[src/rtl/fht_frame_seq.sv]
// Frame sequencer: loads N=4*2^A_BIT samples into four banks, starts the FHT core, unloads in natural order.
// Load writes 1 cycle after accept, valid RD_LAT after read, no output backpressure; FHT_BITREV_LOAD_EN bit-reverses load order.
module fht_frame_seq #(
  parameter int A_BIT  = 9,
  parameter int D_BIT  = 16,
  parameter int RD_LAT = 2
) (
  input  logic             iCLK,
  input  logic             iRESET,
  input  logic             iVALID_IN,
  input  logic [D_BIT-1:0] iDATA_IN,
  output logic             oREADY_IN,
  output logic             oWE_LOAD,
  output logic [1:0]       oBANK_LOAD,
  output logic [A_BIT-1:0] oADDR_LOAD,
  output logic [D_BIT-1:0] oDATA_LOAD,
  output logic             oSTART_FHT,
  input  logic             iRDY_FHT,
  output logic             oMEM_OWN,
  output logic             oRD_UNLOAD,
  output logic [1:0]       oBANK_UNLOAD,
  output logic [A_BIT-1:0] oADDR_UNLOAD,
  output logic             oVALID_OUT,
  output logic             oBUSY,
  output logic             oDONE,
  output logic             oERR
);

  localparam int I_BIT = A_BIT + 2;
  localparam logic [I_BIT-1:0] LAST_IDX = '1;

  typedef enum logic [2:0] {
    S_IDLE, S_LOAD, S_START, S_WAIT_ACK, S_RUN, S_UNLOAD, S_FLUSH
  } state_t;

  state_t            r_state;
  logic [I_BIT-1:0]  r_idx;
  logic [1:0]        r_tcnt;
  logic [2:0]        r_fcnt;
  logic [RD_LAT-1:0] r_vpipe;
  logic              r_ready, r_we, r_start, r_own, r_rd, r_busy, r_done, r_err;
  logic [1:0]        r_bank_ld, r_bank_ul;
  logic [A_BIT-1:0]  r_addr_ld, r_addr_ul;
  logic [D_BIT-1:0]  r_data_ld;

  logic              w_accept;
  logic              w_ul_last;
  logic [I_BIT-1:0]  w_ld_pos;

  assign w_accept  = iVALID_IN & r_ready;
  assign w_ul_last = &{r_addr_ul, r_bank_ul};

`ifdef FHT_BITREV_LOAD_EN
  always_comb begin
    w_ld_pos = '0;
    for (int i = 0; i < I_BIT; i++) w_ld_pos[i] = r_idx[I_BIT-1-i];
  end
`else
  assign w_ld_pos = r_idx;
`endif

  always_ff @(posedge iCLK) begin
    if (iRESET) begin
      r_state   <= S_IDLE;
      r_idx     <= '0;
      r_tcnt    <= '0;
      r_fcnt    <= '0;
      r_vpipe   <= '0;
      r_ready   <= 1'b1;
      r_we      <= 1'b0;
      r_start   <= 1'b0;
      r_own     <= 1'b0;
      r_rd      <= 1'b0;
      r_busy    <= 1'b0;
      r_done    <= 1'b0;
      r_err     <= 1'b0;
      r_bank_ld <= '0;
      r_addr_ld <= '0;
      r_data_ld <= '0;
      r_bank_ul <= '0;
      r_addr_ul <= '0;
    end else begin
      r_we    <= 1'b0;
      r_start <= 1'b0;
      r_done  <= 1'b0;
      r_err   <= 1'b0;

      r_vpipe[0] <= r_rd;
      for (int i = 1; i < RD_LAT; i++) r_vpipe[i] <= r_vpipe[i-1];

      if (w_accept) begin
        r_we      <= 1'b1;
        r_bank_ld <= w_ld_pos[1:0];
        r_addr_ld <= w_ld_pos[I_BIT-1:2];
        r_data_ld <= iDATA_IN;
      end

      case (r_state)
        S_IDLE: begin
          if (w_accept) begin
            r_idx   <= r_idx + 1'b1;
            r_busy  <= 1'b1;
            r_state <= S_LOAD;
          end
        end
        S_LOAD: begin
          if (w_accept) begin
            if (r_idx == LAST_IDX) begin
              r_idx   <= '0;
              r_ready <= 1'b0;
              r_start <= 1'b1;
              r_own   <= 1'b1;
              r_state <= S_START;
            end else begin
              r_idx <= r_idx + 1'b1;
            end
          end
        end
        S_START: begin
          r_tcnt  <= '0;
          r_state <= S_WAIT_ACK;
        end
        // Core must drop ready within four cycles of the start pulse.
        S_WAIT_ACK: begin
          if (!iRDY_FHT) begin
            r_state <= S_RUN;
          end else if (r_tcnt == 2'd3) begin
            r_err   <= 1'b1;
            r_own   <= 1'b0;
            r_ready <= 1'b1;
            r_busy  <= 1'b0;
            r_idx   <= '0;
            r_state <= S_IDLE;
          end else begin
            r_tcnt <= r_tcnt + 1'b1;
          end
        end
        S_RUN: begin
          if (iRDY_FHT) begin
            r_own     <= 1'b0;
            r_rd      <= 1'b1;
            r_bank_ul <= '0;
            r_addr_ul <= '0;
            r_idx     <= {{(I_BIT-1){1'b0}}, 1'b1};
            r_state   <= S_UNLOAD;
          end
        end
        S_UNLOAD: begin
          if (w_ul_last) begin
            r_rd    <= 1'b0;
            r_fcnt  <= '0;
            r_idx   <= '0;
            r_state <= S_FLUSH;
          end else begin
            r_bank_ul <= r_idx[1:0];
            r_addr_ul <= r_idx[I_BIT-1:2];
            r_idx     <= r_idx + 1'b1;
          end
        end
        S_FLUSH: begin
          if (r_fcnt == 3'(RD_LAT - 1)) begin
            r_done  <= 1'b1;
            r_ready <= 1'b1;
            r_busy  <= 1'b0;
            r_state <= S_IDLE;
          end else begin
            r_fcnt <= r_fcnt + 1'b1;
          end
        end
        default: begin
          r_ready <= 1'b1;
          r_own   <= 1'b0;
          r_rd    <= 1'b0;
          r_busy  <= 1'b0;
          r_idx   <= '0;
          r_state <= S_IDLE;
        end
      endcase
    end
  end

  assign oREADY_IN    = r_ready;
  assign oWE_LOAD     = r_we;
  assign oBANK_LOAD   = r_bank_ld;
  assign oADDR_LOAD   = r_addr_ld;
  assign oDATA_LOAD   = r_data_ld;
  assign oSTART_FHT   = r_start;
  assign oMEM_OWN     = r_own;
  assign oRD_UNLOAD   = r_rd;
  assign oBANK_UNLOAD = r_bank_ul;
  assign oADDR_UNLOAD = r_addr_ul;
  assign oVALID_OUT   = r_vpipe[RD_LAT-1];
  assign oBUSY        = r_busy;
  assign oDONE        = r_done;
  assign oERR         = r_err;

endmodule
[config.mk]
export PLATFORM = asap7
export DESIGN_NAME = fht_frame_seq
export DESIGN_NICKNAME = d
export VERILOG_FILES = /design/src/rtl/fht_frame_seq.sv
export SDC_FILE = /design/constraint.sdc
export NUM_CORES = 1
export LEC_CHECK = 0
export ABC_AREA = 1
export BUFFER_PORTS_ARGS = -buffer_cell BUFx2_ASAP7_75t_R
export CAP_MARGIN = 20
export CORE_MARGIN = 1
export CORE_UTILIZATION = 40
export CORNER = BC
export DETAILED_ROUTE_END_ITERATION = 16
export PLACE_DENSITY_LB_ADDON = 0.25
export RECOVER_POWER = 25
export SLEW_MARGIN = 20
export SYNTH_ARGS = -nofsm -noshare
export SYNTH_HDL_FRONTEND = slang
export SYNTH_SLANG_ARGS = --single-unit
[constraint.sdc]
# times in ps, capacitances in fF
create_clock -name iCLK -period 260 [get_ports iCLK]
set_input_delay 52 -clock iCLK [delete_from_list [all_inputs] [get_ports iCLK]]
set_output_delay 52 -clock iCLK [all_outputs]
set_load 1 [all_outputs]
==> impl_results.md, run 1 <==
* Total Wirelength at 946 um
* Core ar. at 126 um2
* Ys Warns at 1
* Pwr dens at 22000 mW/mm2
* R2R depth at 8
* Crit path kind: reg -> reg
* Comb pwr share at 39.7%
* Ant diodes at 0
* Synth unique cells at 28
* First-pass GRT wire length at 1540 um
* MaxCap Viol Count at 0
* RSZ-0062 raised after global routing: false
* Hold buffer count at CTS at 0
* Critical path arrival at 271 ps
* Required time worst endpoint at 297 ps
* Gp weighted congestion at 0.542
* Core Util, Final at 47.7%
* Largest net degree at the start of global routing at 29
* Outcome: complete, no violations
* Setup_tns at 0 ps
* Fmax at 4.27 GHz
* Root Buffer: BUFx4
* Slowest CP cell: DFFHQNx1
* CP peak stage delay at 65 ps
* R2R Path End: r_idx[2]$_SDFFE_PP0P_
* DP HPWL at 719 um
* Setup violators final at 0
* Hold_sp: iRDY_FHT
* Share of cells above drive strength 1 at 34.7%
* Post-DR vias/cell at 5.96
* Cell Area, Placed at 58.1 um2
* Final instance area at 59.8 um2
* Routed wl M3 at 427 um
* Hold worst-path end: oERR$_SDFF_PP0_
* Layout net count at 511
* Switching pwr at 0.486 mW
* Max-slew violations at 0
* Largest family of logic cells by synthesized area: simple AND/OR/NAND/NOR gates
* Fill count at 677
* Final hold viol count at 0
* Routed WL per cell at 1.64 um
* Number of remaining DRC errors at 0
* M4 wire len at 56 um
* CTS Buf Count at 9
* Die Area at 179 um2
* Setup bufs post-CTS at 0
* Clock period minus worst slack at 234 ps
* Peak VDD IR at 5.37 mV
* Post-Syn Nets at 442
* Clock Path Buffers at 2
* Final Cycle Share at 90.0%
* Routed Antenna Nets at 0
* Max-slew headroom at 65.4%
* Pre-CTS setup slack at 27.8 ps
* # rows at 41
* Initial core utilization at 41.2%
* Hold path cells at 2
* Gates resized, CTS repair at 0
* Post-synthesis simple-gate area fraction at 29.0%
* Worst-margin pin slew at 111 ps
* Die height at 13.4 um
* DR top layer: M5
* Avg Inst Size Synth at 0.123 um2
* PortBufs at 66
* DR vias at 3446
* Clock transition at path regs at 17 ps
* Layout area overhead at 15.7%
* Worst-path cell chain: NAND2x2 > NOR2x1 > AO21x1 > NOR3x1 > BUFx3 > NAND2x1 > AO21x1 > NOR2x1
* HP Class: in -> reg
* Die W at 13.4 um
* Initial drt markers at 51
* Drt first pass iters at 3
* Clock Skews at 3.21 ps
* Worst Setup Start Kind: register
* Pint at 0.830 mW
* Adder-cell share of the synthesized area at 0%
* I/O pins at 67
* Wl on M2 at 417 um
* Vias in the first global route at 3257
* Post-synthesis register bit count at 67
* Max FO, Critical Path at 8
* Post-Synthesis Cells at 422
* CTS H-Tree Depth at 3
* R2R Setup Slk at 26 ps
* Compound-Gate Fraction of Synth Area at 21.7%
* Leakage at 36.1 nW
* Clk Latency, worst-skew pair at 46 ps
* Switching Share at 36.9%
* Hold Slack at 21.1 ps
* Sequential-to-total area share from yosys stat at 37.8%
* CTS tree: built
* Reg-to-reg startpoint: r_state[2]$_SDFFE_PP0P_
* Setup WS post-layout at 25.9 ps
* Sink Count at 67
* XOR/XNOR Fraction of Synth Area at 1.27%
* Overall Global Routing Usage at 6.74%
* Clock power share at 23.0%
* Mapped cell area at 51.7 um2
* CP endpoint kind: register
* Total gr overflow at 0
* Flop pwr share at 37.3%
[state kept, by name, summed over array words and instances (netlist names), 2 cells and up]
| register | cells |
|---|---|
| oBANK_UNLOAD | 2 |
| r_idx | 11 |
| r_state | 3 |
| oBANK_LOAD | 2 |
| r_tcnt | 2 |
| r_vpipe | 2 |
| oADDR_LOAD | 9 |
| oDATA_LOAD | 16 |
| r_fcnt | 3 |
| oADDR_UNLOAD | 9 |
[metal layers]
layer	track usage, %	vias up
M7	0	-
M2	16.1	1790
M4	1.47	54
M6	0	0
M5	3.26	0
M3	12.4	150
M1	-	1452
[metrics by stage]
step           instances  total power [mW]
2_1_floorplan        422             0.961
3_3_place_gp         562              1.03
3_5_place_dp         562              1.03
4_1_cts              578              1.33
5_1_grt              578              1.36
6_report             578              1.32
[worst max path at each step]
stage,to,from,slack (ps)
floorplan,r_idx[1]$_SDFFE_PP0P_,r_idx[3]$_SDFFE_PP0P_,59
global placement,r_idx[2]$_SDFFE_PP0P_,r_state[0]$_SDFFE_PP0P_,30
detailed placement,r_idx[2]$_SDFFE_PP0P_,r_state[0]$_SDFFE_PP0P_,28
CTS,r_idx[2]$_SDFFE_PP0P_,r_state[0]$_SDFFE_PP0P_,29
global route,r_idx[7]$_SDFFE_PP0P_,r_state[2]$_SDFFE_PP0P_,20
finish,r_idx[2]$_SDFFE_PP0P_,r_state[2]$_SDFFE_PP0P_,26
[power by group through the flow]
stage	Combinational, mW	Sequential (mW)	Clock (mW)
finish	0.523	0.491	0.302
global route	0.549	0.493	0.319
CTS	0.529	0.492	0.306
detailed placement	0.527	0.506	0
global placement	0.527	0.506	0
floorplan	0.459	0.501	0
[synth_stat cells]
| master | number | share of area [%] |
|---|---|---|
| DFFHQNx1 | 67 | 38 |
| AO21x1 | 10 | 1.7 |
| OA21x2 | 58 | 11 |
| OR2x2 | 2 | 0.34 |
| BUFx2 | 12 | 1.7 |
| NAND2x2 | 5 | 1.4 |
| INVx5 | 1 | 0.20 |
| AND3x4 | 1 | 0.39 |
| INVx2 | 4 | 0.45 |
| AND5x1 | 1 | 0.23 |
| NOR3x2 | 1 | 0.56 |
| INVx1 | 72 | 6.1 |
| OAI21x1 | 9 | 2.0 |
| OR4x1 | 2 | 0.39 |
| INVx6 | 1 | 0.23 |
| BUFx6f | 5 | 1.4 |
| NAND2x1 | 62 | 10 |
| AND4x1 | 1 | 0.20 |
| XOR2x1 | 1 | 0.34 |
| XOR2x2 | 3 | 0.93 |
| AOI21x1 | 29 | 6.5 |
| AND3x1 | 10 | 1.7 |
| NOR2x2 | 2 | 0.56 |
| NOR3x1 | 7 | 2.2 |
| NOR2x1 | 43 | 7.3 |
| NAND3x1 | 9 | 2.8 |
| INVx3 | 1 | 0.14 |
| AND2x2 | 3 | 0.51 |
[kinds of logic (layout without fill, tap and decap cells)]
| logic type | after synthesis | count (layout) |
|---|---|---|
| DFF | 67 | 67 |
| AOI/OAI and AO/OA | 106 | 106 |
| xor gates and xnor gates | 4 | 4 |
| and+or+nand+nor | 149 | 149 |
| buffers and inverters | 96 | 170 |
[layout make-up]
class | instances | area (um2) | area share (%)
clock buffer | 13 | 1.62 | 2.71
multi-input combinational | 259 | 26.8 | 44.7
tap | 82 | 2.39 | 4.00
timing repair buffer | 75 | 5.63 | 9.41
inverter | 79 | 3.67 | 6.14
clock inverter | 3 | 0.219 | 0.366
sequential | 67 | 19.5 | 32.7
[critical path: cells and delay by family (launching register included)]
kind | cells | cell delay, ps
buf+inv | 1 | 26
compound gates | 2 | 45
flops | 1 | 65
simple gates | 5 | 85
[cell usage in the layout (no fill, tap or decap), types with 2 or more instances in the layout]
cell,instances
AOI21x1,29
AND3x1,10
NAND3x1,9
AND2x2,3
INVx2,4
OR2x2,2
XOR2x2,3
BUFx3,6
NOR2x2,2
NAND2x1,62
INVx1,72
OR4x1,2
AO21x1,10
INVx3,4
NOR3x1,8
OA21x2,58
NAND2x2,5
BUFx2,70
BUFx4,9
OAI21x1,9
NOR2x1,43
DFFHQNx1,67
Note: power is estimated with default switching activity, not from simulation.
==> inputs of run 2 (changes only) <==
Settings changed: ABC_AREA 1 to default.
==> run 2 against run 1 <==
Compared with the run above: utilization increased by 0.84 points; count of clock-buffer cells in the layout stayed put; combinational power shrank 79%; fmax rose by 6.2%; sequential cell count did not move; wire length is 4.7% lower; cell count shrank 13%; synthesized cell count fell by 17%; non-clock buffer count is 10 higher; register-to-register slack better by 14 ps.
==> impl_results.md, run 2 <==
* Outcome: complete, no violations
* DR vias at 3375 (-2.1%)
* Routed Antenna Nets at 0 (unchanged)
* MaxCap Viol Count at 0 (unchanged)
* HP Class: in -> reg
* Clock Path Buffers at 2 (unchanged)
* Leakage at 32.9 nW (-8.9%)
* Setup violators final at 0 (unchanged)
* Worst-margin pin slew at 90.2 ps (-20.6 ps)
* Synth top area share at 42.7% (+4.9 points)
* Setup_tns at 0 ps (unchanged)
* I/O pins at 67 (unchanged)
* Initial drt markers at 90 (+76%)
* Drt first pass iters at 3 (unchanged)
* Post-synthesis register bit count at 67 (unchanged)
* Vias in the first global route at 3055 (-6.2%)
* Critical path arrival at 253 ps (-18 ps)
* Hold buffer count at CTS at 0 (unchanged)
* Layout net count at 443 (-13%)
* Max FO, Critical Path at 16 (+8)
* Synth cell count leaders: DFFHQNx1, INVx1, OA211x2
* CTS tree: built
* Largest net degree at the start of global routing at 32 (+10%)
* Total gr overflow at 0 (unchanged)
* Compound-Gate Fraction of Synth Area at 28.2% (+6.5 points)
* Die height at 12.7 um (-5.0%)
* Share of cells above drive strength 1 at 40.4% (+5.7 points)
* Clk Latency, worst-skew pair at 46 ps (about the same)
* XOR/XNOR Fraction of Synth Area at 0.700% (-0.57 points)
* Commonest non-fill, non-tap cell in the layout: BUFx2
* Initial core utilization at 40.9% (-0.30 points)
* Adder-cell share of the synthesized area at 0% (unchanged)
* Gp weighted congestion at 0.529 (-2.4%)
* Clock period minus worst slack at 220 ps (-13.7 ps)
* Ys Warns at 1 (unchanged)
* DP HPWL at 661 um (-8.1%)
* Sink Count at 67 (unchanged)
* Most frequent cells in the layout: BUFx2, DFFHQNx1, INVx1
* CTS H-Tree Depth at 3 (unchanged)
* Final hold viol count at 0 (unchanged)
* Wl on M2 at 402 um (-3.6%)
* Overall Global Routing Usage at 7.04% (+0.30 points)
* CTS Buf Count at 9 (unchanged)
* Number of remaining DRC errors at 0 (unchanged)
* Synth unique cells at 36 (+29%)
* Crit path kind: reg -> reg
* Sequential-to-total area share from yosys stat at 42.7% (+4.9 points)
* Peak VDD IR at 5.75 mV (+7.1%)
* Clock transition at path regs at 16 ps (about the same)
* Routed wl M3 at 382 um (-11%)
* CP endpoint kind: register
* Routed WL per cell at 1.79 um (+9.3%)
* Avg Inst Size Synth at 0.130 um2 (+6.5%)
* # rows at 39 (-4.9%)
* Root Buffer: BUFx4
* Largest family of logic cells by synthesized area: compound AO/OA/AOI/OAI gates
* Count leader, synth: DFFHQNx1
* Main flop type after synthesis: DFFHQNx1
* Post-DR vias/cell at 6.70 (+12%)
* Setup bufs post-CTS at 0 (unchanged)
* Mapped cell area at 45.8 um2 (-11%)
* Core ar. at 112 um2 (-11%)
* Fmax at 4.54 GHz (+6.2%)
* Worst Setup Start Kind: register
* Post-Syn Nets at 371 (-16%)
* PortBufs at 66 (unchanged)
* Max-slew headroom at 71.8% (+6.4 points)
* Final instance area at 54.3 um2 (-9.2%)
* Max reg flops at 16 (unchanged)
* Die W at 12.7 um (-5.0%)
* Post-synthesis simple-gate area fraction at 18.4% (-11 points)
* RSZ-0062 raised after global routing: false
* Clock Skews at 2.73 ps (-0.481 ps)
* Gates resized, CTS repair at 0 (unchanged)
* Required time worst endpoint at 293 ps (-4 ps)
* Layout area overhead at 18.6%
* M4 wire len at 86 um (+54%)
* Max-slew violations at 0 (unchanged)
* Post-Synthesis Cells at 351 (-17%)
* Ant diodes at 0 (unchanged)
* Async set-reset flop share out of synthesis at 0% (unchanged)
* Post-synth top area cell: DFFHQNx1
* First-pass GRT wire length at 1490 um (-3.6%)
* Die Area at 161 um2 (-9.8%)
* Largest cells by area after synthesis: DFFHQNx1, OA211x2, INVx1
* Cell Area, Placed at 52.7 um2 (-9.3%)
* Pwr dens at 14900 mW/mm2 (-32%)
* Final Cycle Share at 84.8% (-5.3 points)
* Total Wirelength at 902 um (-4.7%)
[run 2: worst paths after layout]
| check | start | end | slack (ps) | cells after the start |
|---|---|---|---|---|
| setup / recovery | r_state[1]$_SDFFE_PP0P_ | r_idx[6]$_SDFFE_PP0P_ | 40 | 5 |
| hold reg to reg | r_vpipe[0]$_SDFF_PP0_ | r_vpipe[1]$_SDFF_PP0_ | 34 | 1 |
| setup reg to reg | r_state[1]$_SDFFE_PP0P_ | r_idx[6]$_SDFFE_PP0P_ | 40 | 5 |
| hold / removal | iDATA_IN[6] | oDATA_LOAD[6]$_SDFFE_PP0P_ | 25 | 2 |
[run 2: metrics by stage]
| stage | utilization [%] | power [mW] | setup slack [ps] | hold slack [ps] | instances |
|---|---|---|---|---|---|
| 4_1_cts | 48.5 | 0.813 | 41.1 | 23.9 | 504 |
| 3_3_place_gp | 47.1 | 0.536 | 30.7 | 35.0 | 490 |
| 3_5_place_dp | 47.1 | 0.536 | 28.4 | 35.0 | 490 |
| 6_report | 48.5 | 0.807 | 39.6 | 24.8 | 504 |
| 5_1_grt | 48.5 | 0.830 | 33.8 | 21.6 | 504 |
| 2_1_floorplan | - | 0.506 | 55.2 | 32.8 | 351 |
[run 2: per-layer routing]
layer	vias up	part of all wire, %	GRT usage, %
M1	1355	-	-
M2	1803	45	17.6
M3	189	42	11.8
M4	28	9.5	2.37
M5	0	3.4	3.10
M6	0	0	0
M7	-	0	0
[run 2: cells by family after synthesis]
family / after synthesis
flops: 67
compound gates: 107
simple gates: 89
xor+xnor: 2
buf+inv: 86
[run 2: critical path, cell delays in order (launching register included)]
cell      delay, ps
DFFHQNx1         65
OR5x1            39
OA211x2          39
BUFx6f           23
OR3x1            26
AOI221x1         12
[run 2: report_power, final]
group	total [mW]	switching [mW]	internal (mW)
logic	0.110	0.0555	0.0547
registers	0.412	0.00567	0.406
clock network	0.285	0.135	0.150
[run 2: area by class of cell]
type                       instances  area (um2)
fill                             579        57.7
clock inverter                     1      0.0729
inverter                          62        2.71
multi-input combinational        198        21.7
tap                               78        2.27
timing repair buffer              85        6.49
clock buffer                      13        1.57
sequential                        67        19.5
